### src/rtl/fifo_ctrl.sv
// fifo_ctrl: single-clock FIFO controller driving an external dual-port memory, with level flags and sticky error flags.
module fifo_ctrl #(
  parameter int AW     = 8,
  parameter int DW     = 8,
  parameter int AF_LVL = 240,
  parameter int AE_LVL = 16
) (
  input  logic          clk,
  input  logic          rst,
  input  logic          push,
  input  logic [DW-1:0] push_data,
  input  logic          pop,
  output logic [DW-1:0] pop_data,
  output logic          pop_valid,
  output logic          full,
  output logic          empty,
  output logic          almost_full,
  output logic          almost_empty,
  output logic [AW:0]   count,
  output logic          overflow,
  output logic          underflow,
  input  logic          clr_err,
  output logic [AW-1:0] mem_a1,
  output logic [DW-1:0] mem_wd1,
  output logic          mem_we1,
  output logic [AW-1:0] mem_a2,
  input  logic [DW-1:0] mem_rd2
);
  localparam logic [AW:0] DEPTH = (AW+1)'(1 << AW);
  localparam logic [AW:0] AF    = (AW+1)'(AF_LVL);
  localparam logic [AW:0] AE    = (AW+1)'(AE_LVL);
  logic [AW-1:0] r_wr_ptr, r_rd_ptr;
  logic [AW:0]   r_count;
  logic [DW-1:0] r_pop_data;
  logic          r_pop_valid, r_ovf, r_unf;
  logic          w_push_ok, w_pop_ok;
  assign full         = r_count == DEPTH;
  assign empty        = r_count == '0;
  assign almost_full  = r_count >= AF;
  assign almost_empty = r_count <= AE;
  // a pop frees a slot this cycle, so a push at full is still accepted alongside it
  assign w_pop_ok  = pop & ~empty & ~rst;
  assign w_push_ok = push & (~full | w_pop_ok) & ~rst;
  assign mem_a1    = r_wr_ptr;
  assign mem_wd1   = push_data;
  assign mem_we1   = w_push_ok;
  assign mem_a2    = r_rd_ptr;
  assign count     = r_count;
  assign pop_data  = r_pop_data;
  assign pop_valid = r_pop_valid;
  assign overflow  = r_ovf;
  assign underflow = r_unf;
  always_ff @(posedge clk) begin
    if (rst) begin
      r_wr_ptr    <= '0;
      r_rd_ptr    <= '0;
      r_count     <= '0;
      r_pop_data  <= '0;
      r_pop_valid <= 1'b0;
      r_ovf       <= 1'b0;
      r_unf       <= 1'b0;
    end else begin
      if (w_push_ok) r_wr_ptr <= r_wr_ptr + AW'(1);
      if (w_pop_ok) begin
        r_rd_ptr   <= r_rd_ptr + AW'(1);
        r_pop_data <= mem_rd2;
      end
      r_pop_valid <= w_pop_ok;
      if (w_push_ok != w_pop_ok) r_count <= w_push_ok ? r_count + (AW+1)'(1) : r_count - (AW+1)'(1);
      r_ovf <= (push & ~w_push_ok) | (r_ovf & ~clr_err);
      r_unf <= (pop & empty) | (r_unf & ~clr_err);
    end
  end
endmodule

### config.mk
export PLATFORM = ihp-sg13g2
export DESIGN_NAME = fifo_ctrl
export DESIGN_NICKNAME = d
export VERILOG_FILES = /design/src/rtl/fifo_ctrl.sv
export SDC_FILE = /design/constraint.sdc
export NUM_CORES = 1
export LEC_CHECK = 0
export BUFFER_PORTS_ARGS = -buffer_cell sg13g2_buf_2
export CAP_MARGIN = 20
export CORE_MARGIN = 25
export CORE_UTILIZATION = 45
export DETAILED_ROUTE_END_ITERATION = 8
export GPL_ROUTABILITY_DRIVEN = 0
export GPL_TIMING_DRIVEN = 1
export HOLD_SLACK_MARGIN = 0.08
export PLACE_DENSITY = 0.7
export SYNTH_ARGS = -nofsm -noshare
export SYNTH_HDL_FRONTEND = slang
export SYNTH_SLANG_ARGS = --single-unit
### constraint.sdc
create_clock -name clk -period 1.4 [get_ports clk]
set_input_delay 0.21 -clock clk [delete_from_list [all_inputs] [get_ports clk]]
set_output_delay 0.21 -clock clk [all_outputs]
set_load 0.03 [all_outputs]
After elaboration in Yosys (flattened, before gate mapping)
Index checks and enable logic that the tools add are counted.
Operators by class
  add/sub/neg operators: 4
  order comparisons: 2
  equal/unequal tests: 2
  muxes and demuxes: 1
  bitwise gates (word level): 16
  reductions and logical operators: 1
Operators with widths (number)
  8-bit by 1-bit adder with 8-bit output (second input constant): 2
  9-bit by 1-bit adder with 9-bit output (second input constant): 1
  9-bit equality test (second input constant): 1
  9-bit by 8-bit >= comparator with 1-bit output (second input constant): 1
  9-bit by 5-bit <= comparator with 1-bit output (second input constant): 1
  9-bit zero test: 1
  9-bit 2-to-1 mux: 1
  9-bit by 1-bit subtractor with 9-bit output (second input constant): 1
  1-bit AND: 8
  1-bit inverter: 5
  1-bit bitwise OR: 3
  1-bit != test: 1
Word-level totals
  bits in registers: 36
  bits of input ports: 21
  output and inout port bits: 49

Longest topological paths before layout
Gate-level depths: netlist (run 1).
  depth in word-level cells: 10
  depth in mapped cells: 8
  gate-level depth less buffers: 5

Worst setup path after synthesis (run 1)
OpenSTA, ideal clock, no wires.
  path type: register -> register
  start point: register r_count[4] (netlist: count[4])
  end point: register r_count[6] (netlist: count[6])
  library setup time: 0.122 ns
  arrival: 1.262 ns
  data required time: 1.278 ns
  path slack: 0.016 ns
  stages on the path, launching flop included: 8
  buffers on the path: 2
  clock period less this slack: 1.384 ns
  cells stage by stage: dfrbpq_1 buf_8 nor4_2 and2_2 a221oi_1 buf_4 a221oi_1 mux2_1
Between the ends
  cells in the longest elaborated chain, start to end: 8
Ends and longest elaborated chain
  from (decl): line 33  | logic [AW:0] r_count;
  from (signal assigned): line 69  | if (w_push_ok != w_pop_ok) r_count <= w_push_ok ? r_count + (AW+1)'(1) : r_count - (AW+1)'(1);
  9-bit zero test: line 38  | assign empty = r_count == '0;
  1-bit inverter: line 42  | assign w_pop_ok = pop & ~empty & ~rst;
  1-bit AND (2 in a row): line 42
  1-bit bitwise OR: line 43  | assign w_push_ok = push & (~full | w_pop_ok) & ~rst;
  1-bit AND (2 in a row): line 43
  9-bit 2-to-1 mux / 1-bit != test (equally long branches): line 69
Several ways; a longest one is shown, not always the timed one.
A chain may end at the register's enable or synchronous reset.

Worst setup path after layout (run 1)
  start point: register r_count[3] (netlist: count[3])
  end point: output mem_we1
Between the ends
  cells in the longest elaborated chain, start to end: 7
Ends and longest elaborated chain
  9-bit zero test: line 38
  1-bit inverter: line 42
  1-bit AND (2 in a row): line 42
  1-bit bitwise OR *: line 43
  1-bit AND * (2 in a row): line 43
  to (decl): line 25  | output logic mem_we1,
Mark *: on every way between the ends. The rest lies on a longest branch, timed or not.

==> impl_metrics.yaml, run 1 <==
outcome:
  status: "completed"
setup_path:
  endpoint_kind: "primary output"
  cp.arrival_ps: 1140
  timing.rr.start: "count[1]"
  crit_fanout: 4
  crit_chain: "nor4_2 > buf_2 > nand3_1 > buf_2 > and2_2 > buf_4"
  start_kind: "flop"
  cp.depth: 6
  path_delay_family: "simple AND/OR/NAND/NOR gates"
  crit_start: "count[3]"
  crit_buf_inv: 3
  max_stage_delay_ps: 200
  cp.required_ps: 1190
  critical_path_class: "reg -> out"
  cp_slowest_cell: "dfrbpq_2"
  critPathMostFrequentCell: "buf_2"
  r2r_slack_ps: 100
  r2r_cells: 6
cts:
  clk_path_buf_depth: 2
  hold_buffers: 0
  h-tree-depth: 3
  root_buffer: "buf_4"
  clkSlewWorstSetupHoldPaths_ps: 50
  numClockSinks: 36
  cts_made_buffers: 9
  clkLatencyLatePin_ps: 230
  cts_tree: "built"
worst_hold_path:
  hp-class: "in -> reg"
  min_from: "mem_rd2[3]"
  min_path_cells: 3
synthesis:
  syn-instance-count: 236
  yosys.area.top_type: "dfrbpq_1"
  ys_ff_latch: 36
  syn_avg_cell_area_um2: 15.8
  synth_area_um2: 3740
  ys_seq_area_share_pct: 47.2
  synth.distinct_cells: 33
  yosys.area.top_type_share_pct: 47.2
  synth_area_leaders: "dfrbpq_1, nor2_1, nand2_1, xor2_1, a21oi_1"
  yosysWarnings: 1
die:
  die_h_um: 141
  tap_cells: 0
  start_util_pct: 47.6
  coreArea_um2: 7850
  num_rows: 23
  ios: 70
  fp.dieW_um: 141
  die-area_um2: 19900
drt:
  dr.first_iter.drc_count: 132
  wl_per_cell_um: 22.6
  route.vias.total: 1945
  drc: 0
  vias_per_cell: 5.39
  ant_nets: 0
  dr.pass1.iters: 4
  wl_mm: 8.16
finish:
  layout-drive-gt1-share_pct: 22.4
  nNetsFinal: 380
  fillers: 442
  antennaDiodeCount: 0
  area_growth_syn_to_layout_pct: 28.1
sta:
  report.final.slew_viol_count: 0
  fin_crit_sh_pct: 96.2
  timing.final.hold_violations: 0
  fin_ws_ps: 53.0
  skew_ps: 6.71
  relSlewSlack_pct: 91.8
  min_period_ps: 1350
  finalSetupViolations: 0
  fmaxAchievable_mhz: 742
  rsz0062_at_grt: "true"
  drv_fanout: 0
  worst_slew_pin_slew_ps: 206
global_routing:
  grt_first_pass_wirelength_mm: 12.6
  grt_pass1_vias: 2001
  grtUsageTotal_pct: 5.79
  grt_antenna_before_repair: 0
  grt_overflow: 0
  grt_max_degree: 9
flow_run:
  cap_violations: 0
pwr:
  power_density_nw_per_um2: 880
  irDropWorstVdd_mv: 10.4
  leakage_nw: 210
  total_power_mw: 4.21
placement:
  pre_cts_ws_ps: 55.0
  hpwl_mm: 6.21
  portBuffers: 53
-- layout make-up --
| cell class | count | area (um2) | area share, % |
|---|---|---|---|
| clock buffer | 9 | 131 | 2.73 |
| timing repair buffer | 99 | 849 | 17.7 |
| multi-input combinational | 171 | 1720 | 35.9 |
| sequential | 36 | 1770 | 36.9 |
| inverter | 6 | 34.5 | 0.721 |
| tie | 36 | 261 | 5.46 |
| clock inverter | 4 | 21.8 | 0.455 |
-- stage by stage --
stage | hold WS (ps) | cell area, um2 | setup TNS [ps] | std cells | util, %
finish | 152 | 4780 | 0 | 361 | 61.0
detailed placement | 291 | 4470 | 0 | 332 | 57.0
floorplan | 316 | 3990 | 0 | 271 | -
CTS | 139 | 4690 | 0 | 353 | 59.8
global placement | 286 | 4470 | 0 | 332 | 57.0
global route | 130 | 4780 | -41.3 | 361 | 61.0
-- tightest hold or removal path: stages --
cell     delay (ps)
buf_2            60
nand2_1          30
a21oi_1          50
-- flip-flops by register name (all words and copies together), names as in the netlist --
register   flops
mem_a2         8
pop_data       8
underflow      1
mem_a1         8
pop_valid      1
overflow       1
count          9
-- kinds of logic after synthesis --
logic type             count (synthesis)  share of synthesized area, %
XOR/XNOR                              15                          5.83
AND/OR/NAND/NOR                      117                          28.4
AO/OA/AOI/OAI                         35                          9.76
flip-flops                            36                          47.2
multiplexers                           4                          1.94
other                                  1                         0.194
buffers and inverters                 28                          6.70
-- Yosys cell counts --
cell       n
dfrbpq_1  36
nor2_1    29
nand2_1   24
a21oi_1   15
buf_1     15
and2_1    12
nand3_1   12
xor2_1    12
o21ai_1    8
nand4_1    7
a221oi_1   6
inv_1      6
nand2b_1   6
nor2b_1    6
a22oi_1    4
mux2_1     4
nor3_1     4
buf_4      3
or3_1      3
xnor2_1    3
a21o_1     2
and3_1     2
and4_1     2
and4_2     2
buf_2      2
buf_8      2
nor4_1     2
nor4_2     2
and2_2     1
nand3b_1   1
nor2b_2    1
or2_1      1
tiehi      1
-- power by group --
part           internal [mW]  switching, mW  total (mW)
logic                  0.830           1.10        1.93
clock network          0.244          0.255       0.499
registers               1.69         0.0865        1.78
total                   2.76           1.45        4.21
-- routing by layer --
metal | track usage [%] | vias to the layer above | wire [um]
Metal2 | 15.0 | 883 | 4550
Metal1 | - | 1039 | -
Metal5 | 0 | - | 0
Metal4 | 0 | 0 | 109
Metal3 | 8.92 | 23 | 3500
-- cells in the final DEF, fill, tap and decap left out, types with 7 or more instances in the layout --
cell type | netlist | layout
a21oi_1 | 15 | 15
and2_1 | 12 | 11
buf_1 | 15 | 38
buf_2 | 2 | 59
buf_4 | 3 | 10
dfrbpq_1 | 36 | 34
inv_1 | 6 | 9
nand2_1 | 24 | 23
nand3_1 | 12 | 12
nand4_1 | 7 | 7
nor2_1 | 29 | 29
o21ai_1 | 8 | 8
tiehi | 1 | 36
xor2_1 | 12 | 12
-- worst paths after layout --
path	end
hold / removal	pop_data[3]
setup / recovery	mem_we1
setup reg to reg	count[6]
hold reg to reg	pop_data[2]
-- repair_timing --
item / in CTS / in global routing
setup buffers: 8 / 8
resized for setup: 4 / 9
hold endpoints to repair: 0 / 0
pin swaps: 2 / 2
setup endpoints to repair: 2 / 10
(Power assumes the default switching activity.)
==> inputs of run 2 (changes only) <==
Settings changed: CAP_MARGIN 20 to 25, REMOVE_ABC_BUFFERS from default to 1.
==> run 2 against run 1 <==
  * Flip-flop and latch count unchanged
  * Via count decreased by 0.15%
  * Largest power group unchanged
  * Critical endpoint is now count[6]
  * Largest cell class unchanged
  * Non-clock buffer count increased by 1
  * Critical path type is now reg -> reg
  * Core utilization up 1.2 points
==> impl_metrics.yaml, run 2 (synthesis results as in run 1) <==
finish:
  largest_register_ffs: 9
  final_cells: 362
  layout-drive-gt1-share_pct: 24.6
  nNetsFinal: 381
  multi_input_area_um2: 1720
  final_common_cell: "buf_2"
  regArea_um2: 1770
  fillers: 446
  final_cell_mix: "buf_2, tiehi, dfrbpq_1, buf_1, nor2_1"
  area_growth_syn_to_layout_pct: 30.5
  antennaDiodeCount: 0
  finalInstanceArea_um2: 4880
setup_path:
  cp_slowest_cell: "nor4_2"
  crit_chain: "nor4_2 > buf_2 > buf_8 > and2_2 > a221oi_1 > buf_2 > a221oi_1 > mux2_1"
  cp.required_ps: 1510
  r2r_cells: 8
  r2r_slack_ps: 20
  max_stage_delay_ps: 200
  crit_fanout: 7
  timing.rr.start: "count[0]"
  critical_path_class: "reg -> reg"
  reg2reg_to: "count[6]"
  cp.arrival_ps: 1490
  crit_buf_inv: 3
  start_kind: "flop"
  endpoint_kind: "flop"
  path_delay_family: "buffers and inverters"
die:
  ios: 70
  die_h_um: 141
  die-area_um2: 19900
  start_util_pct: 47.6
  tap_cells: 0
  coreArea_um2: 7850
  fp.dieW_um: 141
  num_rows: 23
cts:
  cts_tree: "built"
  h-tree-depth: 3
  clkLatencyLatePin_ps: 220
  numClockSinks: 36
  root_buffer: "buf_4"
  clkSlewWorstSetupHoldPaths_ps: 50
  clk_path_buf_depth: 2
  cts_made_buffers: 9
  hold_buffers: 0
global_routing:
  grt_antenna_before_repair: 0
  grt_pass1_vias: 1978
  grt_overflow: 0
  grtUsageTotal_pct: 5.67
  grt_first_pass_wirelength_mm: 12.5
  grt_max_degree: 9
sta:
  fin_crit_sh_pct: 98.6
  skew_ps: 6.11
  hold_ws_ps: 157
  relSlewSlack_pct: 91.4
  drv_fanout: 0
  rsz0062_at_grt: "true"
  fmaxAchievable_mhz: 725
  finalSetupViolations: 0
  worst_slew_pin_slew_ps: 216
  timing.final.hold_violations: 0
  report.final.slew_viol_count: 0
  min_period_ps: 1380
drt:
  wl_mm: 8.10
  dr.pass1.iters: 4
  wl_per_cell_um: 22.4
  ant_nets: 0
  drc: 0
  route.vias.total: 1942
  vias_per_cell: 5.36
  dr.first_iter.drc_count: 168
pwr:
  power_density_nw_per_um2: 904
  leakage_nw: 205
  total_power_mw: 4.41
  irDropWorstVdd_mv: 13.9
worst_hold_path:
  min_from: "mem_rd2[4]"
  min_to: "pop_data[4]"
  hp-class: "in -> reg"
  min_path_cells: 3
flow_run:
  cap_violations: 0
placement:
  hpwl_mm: 6.31
  dp_cells: 334
  portBuffers: 53
  place_area_um2: 4490
outcome:
  status: "completed"
[run 2: how the worst max path moves through the flow]
| stage | from | slack (ps) | endpoint | depth (start not counted) |
|---|---|---|---|---|
| after CTS | count[5] | 10 | mem_we1 | 6 |
| after floorplan | count[0] | -80 | count[5] | 5 |
| after detailed placement | count[0] | 60 | pop_data[3] | 7 |
| after global placement | count[0] | 60 | pop_data[0] | 7 |
| final | count[0] | 20 | count[6] | 8 |
| after global routing | count[0] | -50 | count[6] | 8 |
[run 2: metal layers]
metal	track usage [%]	wire, um
Metal5	0	0
Metal4	0.0938	202
Metal3	8.63	3380
Metal2	14.7	4520
[run 2: power breakdown]
group | total (mW) | switching (mW) | internal, mW
sequential | 1.78 | 0.0885 | 1.69
clock | 0.490 | 0.246 | 0.244
combinational | 2.14 | 1.14 | 0.998
[run 2: stage by stage]
step / setup TNS, ps / worst slack [ps] / utilization [%]
after global placement: 0 / 60.9 / 57.2
after detailed placement: 0 / 64.7 / 57.2
after global routing: -247 / -47.4 / 62.2
final: 0 / 20.3 / 62.2
after floorplan: -798 / -81.9 / -
after CTS: 0 / 9.59 / 59.7
[run 2: tightest hold or removal path, delay by kind of cell]
family | cells | cell delay [ps]
AO/OA/AOI/OAI | 1 | 50
buffers and inverters | 1 | 60
AND/OR/NAND/NOR | 1 | 30
[run 2: area by class of cell]
cell class | count | area share [%]
sequential | 36 | 36.3
inverter | 6 | 0.781
multi-input combinational | 171 | 35.3
timing repair buffer | 100 | 19.2
clock buffer | 9 | 2.68
tie | 36 | 5.36
clock inverter | 4 | 0.446
[run 2: what timing repair did]
item,4_1_cts,5_1_grt
resized for setup,5,22
endpoints found under the setup margin,2,13
pin swaps,2,8
hold endpoints to repair,0,0
setup buffers,4,11
==> inputs of run 3 (changes only) <==
Settings changed: GPL_TIMING_DRIVEN 1 to 0.
==> run 3 against run 2 <==
  * The run now ends with setup timing unresolved
  * Critical path depth down 1
  * Clock skew barely moved
  * Wire length is 2.9% higher
  * First-iteration DRC count is 0.60% lower
  * Sequential share of layout area fell by 1.7 points
  * Count of clock-buffer cells in the layout is the same
  * Power grew 9.8%
  * Largest power group unchanged
  * Die area stayed put
  * Design area grew 5.2%
  * Flip-flop and latch count stayed put
  * Via count is 2.1% higher
==> impl_metrics.yaml, run 3 (synthesis results as in run 1) <==
sta:
  report.final.slew_viol_count: 0
  rsz0062_at_grt: "true"
  fin_ws_ps: -43.8
  min_period_ps: 1440
  worst_slew_pin_slew_ps: 191
  fmaxAchievable_mhz: 693
  finalSetupViolations: 6
  timing.final.hold_violations: 0
  skew_ps: 6.15
  drv_fanout: 0
  fin_crit_sh_pct: 103
  relSlewSlack_pct: 92.4
die:
  fp.dieW_um: 141
  coreArea_um2: 7850
  num_rows: 23
  die_h_um: 141
  ios: 70
  die-area_um2: 19900
  start_util_pct: 47.6
  tap_cells: 0
pwr:
  switching_share_pct: 32.5
  p_int_mw: 3.27
  seqPwrFrac_pct: 37.5
  power_density_nw_per_um2: 944
  clockPowerShare_pct: 10.3
  power_frac_comb_pct: 52.2
  total_power_mw: 4.84
  irDropWorstVdd_mv: 6.65
  leakage_nw: 199
  p_sw_mw: 1.58
cts:
  hold_buffers: 0
  cts_made_buffers: 9
  root_buffer: "buf_4"
  clk_path_buf_depth: 2
  clkLatencyLatePin_ps: 230
  clkSlewWorstSetupHoldPaths_ps: 40
  h-tree-depth: 3
  cts_tree: "built"
  numClockSinks: 36
worst_hold_path:
  min_to: "pop_data[4]"
  min_path_cells: 3
  min_from: "mem_rd2[4]"
  hp-class: "in -> reg"
finish:
  multi_input_area_um2: 1730
  nNetsFinal: 398
  fillers: 412
  layout-drive-gt1-share_pct: 26.4
  final_cells: 379
  finalInstanceArea_um2: 5130
  antennaDiodeCount: 0
  final_common_cell: "buf_2"
  largest_register_ffs: 9
  regArea_um2: 1770
  final_cell_mix: "buf_2, buf_1, tiehi, dfrbpq_1, nor2_1"
  area_growth_syn_to_layout_pct: 37.3
setup_path:
  cp.required_ps: 1190
  reg2reg_to: "count[4]"
  cp.arrival_ps: 1230
  cp_slowest_cell: "dfrbpq_2"
  start_kind: "flop"
  r2r_slack_ps: -40
  crit_fanout: 6
  timing.rr.start: "count[4]"
  endpoint_kind: "primary output"
  crit_chain: "buf_8 > nor4_2 > buf_2 > nand3_1 > buf_2 > and2_2 > buf_8"
  max_stage_delay_ps: 200
  r2r_cells: 13
  critical_path_class: "reg -> out"
global_routing:
  grt_pass1_vias: 2064
  grt_overflow: 0
  grt_first_pass_wirelength_mm: 13.1
  grt_antenna_before_repair: 0
  grtUsageTotal_pct: 5.94
  grt_max_degree: 9
drt:
  ant_nets: 0
  vias_per_cell: 5.23
  route.vias.total: 1983
  wl_mm: 8.33
  drc: 0
  dr.first_iter.drc_count: 167
  wl_per_cell_um: 22.0
  dr.pass1.iters: 4
flow_run:
  cap_violations: 0
placement:
  hpwl_mm: 6.15
  place_area_um2: 4420
  portBuffers: 53
  pre_cts_ws_ps: -295
  dp_cells: 325
outcome:
  status: "complete, but fails checks"
  violations: "setup timing"
## run 3: changes by cell type in the layout (fill, tap and decap cells not counted), sizes merged
cell,delta
buf,+17
## run 3: worst max-delay path by stage
stage | startpoint | slack, ps | end
CTS | count[3] | -40 | mem_we1
finish | count[0] | -40 | mem_we1
global route | count[4] | -150 | count[4]
detailed placement | count[4] | -300 | pop_data[1]
global placement | rst | -490 | count[6]
floorplan | count[0] | -80 | count[5]
## run 3: critical path, delay by kind of cell, from the launching register on
kind	cells	cell delay, ps
buffers and inverters	4	410
AND/OR/NAND/NOR	3	390
flip-flops	1	200
## run 3: power by group through the flow
| stage | Sequential, mW | Combinational [mW] | Clock, mW |
|---|---|---|---|
| 2_1_floorplan | 2.03 | 0.810 | 0 |
| 3_3_place_gp | 1.88 | 1.42 | 0 |
| 3_5_place_dp | 1.82 | 1.58 | 0 |
| 4_1_cts | 1.81 | 2.13 | 0.513 |
| 5_1_grt | 1.84 | 2.75 | 0.562 |
| 6_report | 1.82 | 2.53 | 0.498 |
## run 3: routing by layer
metal	track usage [%]	wire length, um
Metal5	0	0
Metal4	0.0234	134
Metal3	8.77	3480
Metal2	15.8	4720
## run 3: per-stage QoR
stage               utilization [%]  setup TNS [ps]  hold slack [ps]
floorplan                         -            -798              263
global placement               54.2          -11820              285
detailed placement             56.3           -5500              288
CTS                            62.9           -75.2              149
global route                   65.4           -2590              138
finish                         65.4            -124              155
## run 3: cell type report
class,count,share of cell area [%]
flip-flops and latches,36,34.5
repair buffers,117,23.0
tie cells,36,5.09
inverters,6,0.743
clock inverters,4,0.424
multi-input cells,171,33.6
clock buffers,9,2.55
## run 3: what timing repair did
| item | 4_1_cts | 5_1_grt |
|---|---|---|
| pin swaps | 3 | 14 |
| hold endpoints to repair | 0 | 0 |
| endpoints found under the setup margin | 34 | 31 |
| resized for setup | 31 | 22 |
| gates cloned | 0 | 0 |
| setup buffers | 29 | 18 |
